--- src/rtl/sync_fifo_param_if.sv ---
// Handshake bundle for sync_fifo_param: write side, read side, flush and status.
// The master drives requests and data; the slave (the FIFO) returns data and flags.
interface sync_fifo_param_if #(
    parameter int DSIZE = 8,
    parameter int ASIZE = 4
) ();
    logic             clr;
    logic             winc;
    logic [DSIZE-1:0] wdata;
    logic             wfull;
    logic             walmost_full;
    logic             rinc;
    logic [DSIZE-1:0] rdata;
    logic             rempty;
    logic             ralmost_empty;
    logic [ASIZE:0]   count;
    logic             overflow;
    logic             underflow;

    modport master (
        output clr, winc, wdata, rinc,
        input  wfull, walmost_full, rdata, rempty, ralmost_empty, count, overflow, underflow
    );

    modport slave (
        input  clr, winc, wdata, rinc,
        output wfull, walmost_full, rdata, rempty, ralmost_empty, count, overflow, underflow
    );
endinterface

--- src/rtl/sync_fifo_param.sv ---
// Single-clock FIFO with registered flags, fill count, sticky error flags,
// synchronous flush and a selectable first-word-fall-through read port.
module sync_fifo_param #(
    parameter int DSIZE     = 8,
    parameter int ASIZE     = 4,
    parameter int AF_THRESH = (1 << ASIZE) - 2,
    parameter int AE_THRESH = 2,
    parameter bit FWFT      = 1'b0
) (
    input  logic            clk,
    input  logic            rst_n,
    sync_fifo_param_if.slave bus
);
    localparam int             DEPTH   = 1 << ASIZE;
    localparam logic [ASIZE:0] AF_LVL  = AF_THRESH[ASIZE:0];
    localparam logic [ASIZE:0] AE_LVL  = AE_THRESH[ASIZE:0];
    localparam logic [ASIZE:0] PTR_ONE = {{ASIZE{1'b0}}, 1'b1};

    logic [DSIZE-1:0] mem [DEPTH];

    logic [ASIZE:0]   wptr_q, wptr_d;
    logic [ASIZE:0]   rptr_q, rptr_d;
    logic [ASIZE:0]   count_q, count_d;
    logic             wfull_q, wfull_d;
    logic             rempty_q, rempty_d;
    logic             walmost_full_q, walmost_full_d;
    logic             ralmost_empty_q, ralmost_empty_d;
    logic             overflow_q, overflow_d;
    logic             underflow_q, underflow_d;
    logic             wr_en, rd_en;
    logic [ASIZE-1:0] waddr, raddr;

    assign waddr = wptr_q[ASIZE-1:0];
    assign raddr = rptr_q[ASIZE-1:0];

    // Accept decisions use the registered flags, so a full FIFO still takes a
    // read and an empty FIFO still takes a write on a simultaneous request.
    assign wr_en = bus.winc && !wfull_q && !bus.clr;
    assign rd_en = bus.rinc && !rempty_q && !bus.clr;

    always_comb begin
        wptr_d      = wptr_q;
        rptr_d      = rptr_q;
        count_d     = count_q;
        overflow_d  = overflow_q;
        underflow_d = underflow_q;
        if (bus.clr) begin
            wptr_d      = '0;
            rptr_d      = '0;
            count_d     = '0;
            overflow_d  = 1'b0;
            underflow_d = 1'b0;
        end else begin
            if (wr_en) wptr_d = wptr_q + PTR_ONE;
            if (rd_en) rptr_d = rptr_q + PTR_ONE;
            if (wr_en && !rd_en)      count_d = count_q + PTR_ONE;
            else if (rd_en && !wr_en) count_d = count_q - PTR_ONE;
            if (bus.winc && wfull_q)  overflow_d  = 1'b1;
            if (bus.rinc && rempty_q) underflow_d = 1'b1;
        end
        wfull_d         = (wptr_d[ASIZE] != rptr_d[ASIZE]) &&
                          (wptr_d[ASIZE-1:0] == rptr_d[ASIZE-1:0]);
        rempty_d        = (wptr_d == rptr_d);
        walmost_full_d  = (count_d >= AF_LVL);
        ralmost_empty_d = (count_d <= AE_LVL);
    end

    always_ff @(posedge clk or negedge rst_n) begin
        if (!rst_n) begin
            wptr_q          <= '0;
            rptr_q          <= '0;
            count_q         <= '0;
            wfull_q         <= 1'b0;
            rempty_q        <= 1'b1;
            walmost_full_q  <= 1'b0;
            ralmost_empty_q <= 1'b1;
            overflow_q      <= 1'b0;
            underflow_q     <= 1'b0;
        end else begin
            wptr_q          <= wptr_d;
            rptr_q          <= rptr_d;
            count_q         <= count_d;
            wfull_q         <= wfull_d;
            rempty_q        <= rempty_d;
            walmost_full_q  <= walmost_full_d;
            ralmost_empty_q <= ralmost_empty_d;
            overflow_q      <= overflow_d;
            underflow_q     <= underflow_d;
        end
    end

    always_ff @(posedge clk) begin
        if (rst_n && wr_en) mem[waddr] <= bus.wdata;
    end

    generate
        if (FWFT) begin : g_fwft
            // Head word is driven straight from the array; forced to 0 while empty.
            assign bus.rdata = rempty_q ? '0 : mem[raddr];
        end else begin : g_std
            logic [DSIZE-1:0] rdata_q, rdata_d;

            always_comb begin
                rdata_d = rdata_q;
                if (rd_en) rdata_d = mem[raddr];
            end

            always_ff @(posedge clk or negedge rst_n) begin
                if (!rst_n) rdata_q <= '0;
                else        rdata_q <= rdata_d;
            end

            assign bus.rdata = rdata_q;
        end
    endgenerate

    assign bus.count         = count_q;
    assign bus.wfull         = wfull_q;
    assign bus.rempty        = rempty_q;
    assign bus.walmost_full  = walmost_full_q;
    assign bus.ralmost_empty = ralmost_empty_q;
    assign bus.overflow      = overflow_q;
    assign bus.underflow     = underflow_q;
endmodule

--- src/flat_wrapper.sv ---
// flat-port wrapper written by rule: the top's interface ports become plain ports
module sync_fifo_param_flat 
#(
    parameter int DSIZE     = 8,
    parameter int ASIZE     = 4,
    parameter int AF_THRESH = (1 << ASIZE) - 2,
    parameter int AE_THRESH = 2,
    parameter bit FWFT      = 1'b0
)
  (clk, rst_n, bus_clr, bus_winc, bus_wdata, bus_rinc, bus_wfull, bus_walmost_full, bus_rdata, bus_rempty, bus_ralmost_empty, bus_count, bus_overflow, bus_underflow);
  sync_fifo_param_if #(.DSIZE(DSIZE), .ASIZE(ASIZE)) bus_i ();
  input  logic clk;
  input  logic rst_n;
  input wire logic [$bits(bus_i.clr)-1:0] bus_clr;
  input wire logic [$bits(bus_i.winc)-1:0] bus_winc;
  input wire logic [$bits(bus_i.wdata)-1:0] bus_wdata;
  input wire logic [$bits(bus_i.rinc)-1:0] bus_rinc;
  output wire logic [$bits(bus_i.wfull)-1:0] bus_wfull;
  output wire logic [$bits(bus_i.walmost_full)-1:0] bus_walmost_full;
  output wire logic [$bits(bus_i.rdata)-1:0] bus_rdata;
  output wire logic [$bits(bus_i.rempty)-1:0] bus_rempty;
  output wire logic [$bits(bus_i.ralmost_empty)-1:0] bus_ralmost_empty;
  output wire logic [$bits(bus_i.count)-1:0] bus_count;
  output wire logic [$bits(bus_i.overflow)-1:0] bus_overflow;
  output wire logic [$bits(bus_i.underflow)-1:0] bus_underflow;
  assign bus_i.clr = bus_clr;
  assign bus_i.winc = bus_winc;
  assign bus_i.wdata = bus_wdata;
  assign bus_i.rinc = bus_rinc;
  assign bus_wfull = bus_i.wfull;
  assign bus_walmost_full = bus_i.walmost_full;
  assign bus_rdata = bus_i.rdata;
  assign bus_rempty = bus_i.rempty;
  assign bus_ralmost_empty = bus_i.ralmost_empty;
  assign bus_count = bus_i.count;
  assign bus_overflow = bus_i.overflow;
  assign bus_underflow = bus_i.underflow;
  sync_fifo_param #(.DSIZE(DSIZE), .ASIZE(ASIZE), .AF_THRESH(AF_THRESH), .AE_THRESH(AE_THRESH), .FWFT(FWFT)) u_core (.clk(clk), .rst_n(rst_n), .bus(bus_i));
endmodule
--- config.mk ---
export PLATFORM = asap7
export DESIGN_NAME = sync_fifo_param_flat
export DESIGN_NICKNAME = d
export VERILOG_FILES = /design/src/rtl/sync_fifo_param_if.sv /design/src/rtl/sync_fifo_param.sv /design/src/flat_wrapper.sv
export SDC_FILE = /design/constraint.sdc
export NUM_CORES = 1
export LEC_CHECK = 0
export ABC_CLOCK_PERIOD_IN_PS = 540
export BUFFER_PORTS_ARGS = -buffer_cell BUFx4_ASAP7_75t_R
export CAP_MARGIN = 10
export CORE_MARGIN = 1.2
export CORE_UTILIZATION = 60
export CORNER = BC
export CTS_BUF_LIST = BUFx8_ASAP7_75t_R
export CTS_CLUSTER_SIZE = 30
export DETAILED_ROUTE_END_ITERATION = 12
export GPL_TIMING_DRIVEN = 0
export HOLD_SLACK_MARGIN = 10.0
export PLACE_DENSITY = 0.8
export SETUP_SLACK_MARGIN = 20.0
export SYNTH_ARGS = -nofsm -noshare
export SYNTH_HDL_FRONTEND = slang
export SYNTH_SLANG_ARGS = --single-unit
--- constraint.sdc ---
# times in ps, capacitances in fF
create_clock -name clk -period 540 [get_ports clk]
set_input_delay 27 -clock clk [delete_from_list [all_inputs] [get_ports clk]]
set_output_delay 27 -clock clk [all_outputs]
set_load 5 [all_outputs]
==> results.ini, run 1 <==
[outcome]
status=finished, final reports clean

[cells_and_area]
design_area_um2=126.8
syn_to_final_growth_pct=10.81
num_antenna_cells=0
nNetsFinal=995
final_core_util=0.6846
nFillCells=970
register_area_um2=48.32
multiInputGateArea_um2=54.59
final_layout_size_suffix_gt1_frac=0.2807

[grt]
grt_max_degree=30
grt_pass1_vias=7131
grt-ovfl-total=0
track_usage=0.1115
grt_pass1_wl_um=3717

[timing]
timing.final.ws_setup_ps=320.4
slew_violations=0
hold_viol=0
final.period_utilization=0.4066
fin_setup_tns_ps=0
rsz0062_at_grt=no
clock.fmax_ghz=4.554
worstMarginPinSlew_ps=95.17
setup_violations=0
period_minus_slack_ps=219.6
slew_headroom=0.7026
skew_ps=4.006

[logic_synthesis]
syn-cell-area_um2=114.4
synthArstFlopShare=0.1847
yosys_most_used_dff=DFFHQNx1
seq_area_frac_synth=0.4224
synth_warnings=1
synth_area_leader_cell=DFFHQNx1
ys_ff_latch=157
ys_top_cells_by_area=DFFHQNx1, AO21x1, DFFASRHQNx1, NOR2x1, NAND2x1
synth_cell_types=37
syn_avg_cell_area_um2=0.1281
postSynthCellCount=893
synth_top_area_share=0.3263

[placed_design]
routabilityCongestion=0.5879
dp_slack_ps=322.7
io_buffer_count=30
place_area_um2=121.6
hpwl_um=1692

[job]
cap_violations=0

[worst_setup_path]
worstPathArrival_ps=253
endpoint_kind=flop
start_kind=flop
worstSetupPathType=reg2reg
r2r_cells=7
cp.required_ps=573
cp_max_fo=10

[detailed_routing]
route.m3.wl_um=1141
routedWlPerCell_um=2.179
viasPerCell=7.266
drt_iter0_drc=212
dr_wl_m4_um=264
totalWireLength_um=2384
wl_m2_um=946
drc=0
dr.pass1.iters=4
vias=7949
ant_nets=0

[cts]
clk_latency_ps=49
clkSlewWorstSetupHoldPaths_ps=13
clock_sinks=157
cts_tree=built
numCtsBuffers=17
cts-root-buf=BUFx8
ctsResizeCount=0
htreeDepth=4
cts_buffer_depth=2

[die]
die_w_um=16.21
die_h_um=16.21
start_util=0.6178
io_pins=32
coreArea_um2=185.2
row_count=50
die-area_um2=262.7

[pwr]
power-per-cell-area_mw_per_mm2=9368
power_w=0.001188
peakVddDrop_uv=3954
leakage_nw=83.44

[hold_path]
hp-class=in2reg
hold_path_depth=3

worst paths after layout:
kind	start	to	slack, ps
max	u_core.wptr_q[2]$_DFF_PN0_	u_core.bus.wfull$_DFF_PN0_	320
min	bus_rinc	u_core.bus.underflow$_DFFE_PN0P_	12
max reg2reg	u_core.wptr_q[2]$_DFF_PN0_	u_core.bus.wfull$_DFF_PN0_	320
min reg2reg	u_core.mem[3][7]$_DFFE_PP_	u_core.mem[3][7]$_DFFE_PP_	45
max in group asynchronous	rst_n	u_core.bus.rempty$_DFF_PN1_	464
min in group asynchronous	rst_n	u_core.bus.walmost_full$_DFF_PN0_	27
critical path: stages (launching register included):
cell and delay (ps):
DFFASRHQNx1 39, BUFx2 24, NOR2x1 13, AND5x2 42
XOR2x2 32, XNOR2x2 26, NOR2x1 7, AND3x2 20
synth_stat cells (4+ instances only):
library cell and instances:
OA211x2 66, AND4x1 7, AO21x1 138, DFFASRHQNx1 29
OA21x2 25, BUFx2 40, BUFx12f 4, INVx1 93
AND2x2 18, OR3x1 41, DFFHQNx1 128, AND3x1 42
NAND2x1 88, BUFx6f 15, XNOR2x2 12, BUFx3 11
AND2x4 4, NOR2x1 104
final cells by class:
| cell class | count | share of cell area |
|---|---|---|
| tie | 29 | 0.01001 |
| buffer | 71 | 0.05705 |
| tap | 100 | 0.02300 |
| clock buffer | 18 | 0.02484 |
| sequential | 157 | 0.3812 |
| multi-input combinational | 569 | 0.4306 |
| timing repair buffer | 42 | 0.03106 |
| clock inverter | 13 | 0.008972 |
| inverter | 95 | 0.03324 |
sequential cells by signal, indices dropped and copies added (netlist names):
signal / cells
u_core.bus.rempty: 1
u_core.wptr_q: 5
u_core.rptr_q: 5
u_core.bus.rdata: 8
u_core.bus.ralmost_empty: 1
u_core.bus.walmost_full: 1
u_core.mem: 128
u_core.bus.underflow: 1
u_core.bus.overflow: 1
u_core.bus.wfull: 1
u_core.bus.count: 5
what timing repair did:
item,in CTS,in global routing
setup buffers,0,0
hold buffers,12,0
hold endpoints to repair,69,0
power breakdown:
| part | internal, W | switching (W) |
|---|---|---|
| registers | 0.000494 | 0.0000279 |
| logic | 0.000181 | 0.000155 |
| clock network | 0.000161 | 0.000167 |
| total | 0.000837 | 0.000351 |
kinds of logic after synthesis:
group	share of synthesized area
other	0.0003824
buffers and inverters	0.1001
AOI/OAI and AO/OA	0.2035
xor gates and xnor gates	0.02409
and+or+nand+nor	0.2496
DFF	0.4224
per-stage QoR:
stage	instances	hold slack (ps)
after global routing	1094	11.35
after global placement	1051	39.43
after floorplan	921	1.208
final	1094	12.13
after detailed placement	1051	39.78
after CTS	1094	11.39
metal layers:
layer  share of wire  global-route usage
M3              0.48              0.2200
M4              0.11             0.02650
M2              0.40              0.2772
M6                 0                   0
M5             0.013             0.01966
M7                 0                   0
cell usage in the layout (no fill, tap or decap), drive strengths merged, types with 3 or more instances in the layout:
cell type	n
AND2	22
AND3	45
AND4	7
AND5	4
AO21	140
BUF	131
DFFASRHQN	29
DFFHQN	128
INV	107
NAND2	88
NOR2	105
OA21	25
OA211	66
OR3	41
OR4	3
TIEHI	29
XNOR2	13
XOR2	4
No activity file was read; power rests on OpenSTA's default activity.
==> run 2: changes to the inputs <==
ABC_AREA = 1   (was unset)
ABC_CLOCK_PERIOD_IN_PS = 220   (was 540)
clock period = 220 ps   (was 540 ps; I/O delays follow)
==> results.ini, run 2 <==
[detailed_routing]
viasPerCell=7.200
ant_nets=0
dr.pass1.iters=3
wl_m2_um=947
totalWireLength_um=2501
routedWlPerCell_um=2.175
route.m3.wl_um=1231
highest_layer=M6
drt_iter0_drc=168
dr_wl_m4_um=282
drc=0
vias=8280

[placed_design]
hpwl_um=1711
dp_slack_ps=-9.296
io_buffer_count=30
placed_cells=1047
place_area_um2=122.1
routabilityCongestion=0.5853

[grt]
grt_pass1_vias=7166
grt-ovfl-total=0
track_usage=0.1150
grt_pass1_wl_um=3812
grt_max_degree=30

[logic_synthesis]
synth_area_leader_cell=DFFHQNx1
ys_top_cells_by_area=DFFHQNx1, AO21x1, NAND2x1, DFFASRHQNx1, OA21x2
ys_ff_latch=157
synth_warnings=1
postSynthCellCount=889
ys_top_cells_by_count=AO21x1, NAND2x1, DFFHQNx1, OA21x2, INVx1
synthArstFlopShare=0.1847
synth_most_common_cell=AO21x1
synth_cell_types=29
synth_top_area_share=0.3251
syn_avg_cell_area_um2=0.1291
seq_area_frac_synth=0.4209
yosys_most_used_dff=DFFHQNx1
syn-cell-area_um2=114.8

[cells_and_area]
final_layout_size_suffix_gt1_frac=0.3543
nNetsFinal=1050
layout_common_cells=AO21x1, DFFHQNx1, OA21x2
num_antenna_cells=0
syn_to_final_growth_pct=18.75
final_common_cell=AO21x1
finalNonFillerCells=1150
largest_register_ffs=128
design_area_um2=136.3
top_register=u_core.mem

[timing]
rsz0062_at_grt=yes
slew_headroom=0.6800
worstMarginPinSlew_ps=102.4
clock.fmax_ghz=4.893
slew_violations=0
skew_ps=5.837
setup_violations=0
period_minus_slack_ps=204.4
final.period_utilization=0.9289
timing.final.ws_setup_ps=15.63
fin_setup_tns_ps=0
hold_viol=0

[worst_setup_path]
worstSetupPathType=reg2reg
r2r_cells=8
crit_start=u_core.bus.wfull$_DFF_PN0_
cp_max_fo=8
crit_end=u_core.mem[8][2]$_DFFE_PP_
rr_startpoint=u_core.bus.wfull$_DFF_PN0_
reg2reg_to=u_core.mem[8][2]$_DFFE_PP_
endpoint_kind=flop
start_kind=flop
worstPathArrival_ps=244
cp.required_ps=259
r2r_slack_ps=16

[pwr]
power-per-cell-area_mw_per_mm2=20890
p_comb_frac=0.254
power_w=0.002847
internal_power_w=0.001978
peakVddDrop_uv=6486
power_frac_seq=0.427
leakage_nw=95.27
power.share.clock=0.320
p_sw_frac=0.3052
power_switching_w=0.0008689

[hold_path]
hp-class=in2async

[cts]
clk_latency_ps=50
htreeDepth=4
clock_sinks=157
cts_buffer_depth=2
cts_tree=built
cts-root-buf=BUFx8
clkSlewWorstSetupHoldPaths_ps=14
numCtsBuffers=17

[outcome]
status=finished, final reports clean

[die]
die-area_um2=263.5
die_h_um=16.23
row_count=50
die_w_um=16.23
coreArea_um2=185.9
start_util=0.6176
io_pins=32

[job]
cap_violations=0

[run 2: cell count changes after synthesis, moves of 11 or more]
cell     previous run  this run
XNOR2x2            12         1
OA211x2            66         0
AO21x1            138       150
OR3x1              41         0
NAND2x1            88       132
AOI21x1             1        46
OAI21x1             0        27
AND3x1             42         6
OA21x2             25       105
NOR2x1            104        69
[run 2: stage by stage]
| stage | util | hold slack (ps) |
|---|---|---|
| 5_1_grt | 0.7333 | 12.31 |
| 2_1_floorplan | - | -14.79 |
| 3_3_place_gp | 0.6568 | 23.24 |
| 3_5_place_dp | 0.6568 | 24.21 |
| 6_report | 0.7333 | 10.14 |
| 4_1_cts | 0.7134 | 11.85 |
[run 2: critical path, cell delays in order, from the launching register on]
cell and delay, ps:
DFFASRHQNx1 49, NAND2x2 11, NOR2x2 10, BUFx6f 16, AND4x2 42, NAND3x2 14
BUFx6f 19, NAND2x1 8, OA21x2 16
[run 2: how the worst min path moves through the flow]
| stage | from | endpoint | slack [ps] |
|---|---|---|---|
| 2_1_floorplan | rst_n | u_core.bus.ralmost_empty$_DFF_PN1_ | -15 |
| 3_3_place_gp | rst_n | u_core.bus.rdata[3]$_DFFE_PN0P_ | 23 |
| 3_5_place_dp | rst_n | u_core.bus.count[0]$_DFF_PN0_ | 24 |
| 4_1_cts | bus_wdata[0] | u_core.mem[10][0]$_DFFE_PP_ | 12 |
| 5_1_grt | rst_n | u_core.bus.rdata[3]$_DFFE_PN0P_ | 12 |
| 6_report | rst_n | u_core.bus.count[0]$_DFF_PN0_ | 10 |
[run 2: cells by family after synthesis]
group,Yosys count,share of synthesized area
buffers and inverters,145,0.07696
AO/OA/AOI/OAI,336,0.2920
XOR/XNOR,7,0.009779
other,1,0.0003810
flip-flops,157,0.4209
AND/OR/NAND/NOR,243,0.2000
[run 2: repair_timing]
action                                  in CTS  in global routing
endpoints found under the setup margin     141                 83
pin swaps                                   13                 12
setup buffers                               15                 18
endpoints found under the hold margin       89                  0
cloned                                       2                  4
hold buffers                                32                  0
gates resized for setup                     42                 43
[run 2: cell type report]
| type | instances | area [um^2] |
|---|---|---|
| fill | 953 | 49.57 |
| clock buffer | 23 | 4.024 |
| inverter | 87 | 3.995 |
| clock inverter | 9 | 0.7290 |
| timing repair buffer | 101 | 9.200 |
| sequential | 157 | 48.32 |
| buffer | 58 | 5.540 |
| multi-input combinational | 586 | 60.33 |
| tap | 100 | 2.916 |
| tie | 29 | 1.268 |
[run 2: per-layer routing]
layer,GRT usage,up-vias
M1,-,3163
M2,0.2825,4566
M3,0.2288,506
M4,0.02546,41
M5,0.02198,4
M6,0,0
M7,0,-
[run 2: power by group through the flow]
stage / Combinational [W] / Sequential [W] / Clock [W]
2_1_floorplan: 0.000535 / 0.00124 / 0
3_3_place_gp: 0.000673 / 0.00124 / 0
3_5_place_dp: 0.000676 / 0.00124 / 0
4_1_cts: 0.000706 / 0.00121 / 0.000909
5_1_grt: 0.000749 / 0.00122 / 0.000939
6_report: 0.000722 / 0.00121 / 0.000911
==> run 3: changes to the inputs <==
ABC_CLOCK_PERIOD_IN_PS = 165   (was 220)
CORE_UTILIZATION = 57   (was 60)
PLACE_DENSITY = 0.79   (was 0.8)
clock period = 165 ps   (was 220 ps; I/O delays follow)
==> results.ini, run 3 (synthesis results as in run 2) <==
[cells_and_area]
layout_common_cells=AO21x1, DFFHQNx1, OA21x2
nNetsFinal=1098
nFillCells=879
largest_register_ffs=128
num_antenna_cells=0
syn_to_final_growth_pct=29.58
top_register=u_core.mem
final_common_cell=AO21x1
final_layout_size_suffix_gt1_frac=0.4435

[die]
die-area_um2=275.3
row_count=52
die_h_um=16.59
die_w_um=16.59
start_util=0.5780
coreArea_um2=198.6
io_pins=32

[worst_setup_path]
endpoint_kind=flop
worstSetupPathType=reg2reg
cp.required_ps=208
start_kind=flop
reg2reg_to=u_core.mem[8][2]$_DFFE_PP_
cp_max_fo=5
worstPathArrival_ps=246
rr_startpoint=u_core.bus.wfull$_DFF_PN0_
crit_end=u_core.mem[8][2]$_DFFE_PP_
crit_start=u_core.bus.wfull$_DFF_PN0_
r2r_slack_ps=-39
r2r_cells=9

[job]
cap_violations=0

[pwr]
power-per-cell-area_mw_per_mm2=26150
leakage_nw=112.1
peakVddDrop_uv=9121
power_w=0.003890

[timing]
period_minus_slack_ps=203.7
worstMarginPinSlew_ps=104.9
slew_headroom=0.6723
setup_violations=147
final.period_utilization=1.235
rsz0062_at_grt=yes
slew_violations=0
timing.final.ws_setup_ps=-38.70
clock.fmax_ghz=4.909
hold_viol=0
skew_ps=4.796

[cts]
clk_latency_ps=51
numCtsBuffers=17
clock_sinks=157
clkSlewWorstSetupHoldPaths_ps=14
cts_buffer_depth=2
cts-root-buf=BUFx8
htreeDepth=4
cts_tree=built

[detailed_routing]
routedWlPerCell_um=2.304
totalWireLength_um=2770
ant_nets=0
dr.pass1.iters=4
viasPerCell=7.183
drt_iter0_drc=127
vias=8634
drc=0

[outcome]
status=complete, but fails checks
violations=setup timing

[grt]
track_usage=0.1189
grt_pass1_vias=7604
grt_max_degree=30
grt_pass1_wl_um=4122
grt-ovfl-total=0

[hold_path]
holdCritStartpoint=bus_winc
hp-class=in2reg

[placed_design]
io_buffer_count=30
dp_slack_ps=-66.59
routabilityCongestion=0.5681
hpwl_um=1734

==> run 3: repair_timing <==
action,4_1_cts,5_1_grt
gates cloned,18,4
hold buffers,34,0
setup endpoints to repair,156,159
pin swaps,35,33
setup buffers,51,12
resized for setup,146,79
endpoints found under the hold margin,132,0
==> run 3: cell type report <==
type | instances | area (um^2) | share of cell area
buffer | 58 | 7.144 | 0.04803
clock buffer | 18 | 3.149 | 0.02117
clock inverter | 14 | 1.968 | 0.01323
inverter | 87 | 4.301 | 0.02891
multi-input combinational | 586 | 63.88 | 0.4294
sequential | 157 | 48.32 | 0.3248
tap | 104 | 3.033 | 0.02039
tie | 29 | 1.268 | 0.008527
timing repair buffer | 149 | 15.70 | 0.1056
==> run 3: how the worst min path moves through the flow <==
stage                                               endpoint  slack (ps)  cells after the start
after floorplan           u_core.bus.ralmost_empty$_DFF_PN1_         -18                      0
after global placement       u_core.bus.rdata[3]$_DFFE_PN0P_          20                      1
after detailed placement     u_core.bus.rdata[3]$_DFFE_PN0P_          20                      1
after CTS                   u_core.bus.underflow$_DFFE_PN0P_          14                      5
after global routing         u_core.bus.overflow$_DFFE_PN0P_          13                      5
final                        u_core.bus.overflow$_DFFE_PN0P_          15                      5
==> run 3: where the power goes <==
group	total, W	internal (W)	switching [W]	leakage (nW)
clock	0.00117	0.000552	0.000616	3.78
combinational	0.00110	0.000518	0.000584	87.8
sequential	0.00162	0.00155	0.0000663	20.6
==> run 3: per-layer routing <==
metal	vias to the layer above	wire length [um]	track usage
M7	-	0	0
M6	0	0	0
M5	0	52	0.02328
M4	44	309	0.02454
M3	552	1385	0.2433
M2	4781	1022	0.2853
M1	3257	-	-
==> run 3: metrics by stage <==
| stage | cells | instance area [um^2] | utilization | hold WS [ps] | setup TNS (ps) |
|---|---|---|---|---|---|
| 2_1_floorplan | 917 | 117.2 | - | -17.54 | -5280 |
| 3_3_place_gp | 1051 | 123.3 | 0.6207 | 19.73 | -7882 |
| 3_5_place_dp | 1051 | 123.3 | 0.6207 | 19.72 | -8082 |
| 4_1_cts | 1186 | 143.3 | 0.7214 | 14.34 | -3241 |
| 5_1_grt | 1202 | 148.8 | 0.7489 | 13.45 | -4551 |
| 6_report | 1202 | 148.8 | 0.7489 | 15.16 | -3842 |
==> run 3: critical path: stages, from the launching register on <==
cell         delay (ps)
DFFASRHQNx1          49
NAND2x2              11
NOR2x2               11
BUFx6f               14
AND4x2               34
BUFx6f               17
NAND3x2              11
BUFx3                20
NAND2x1               8
OA21x2               17
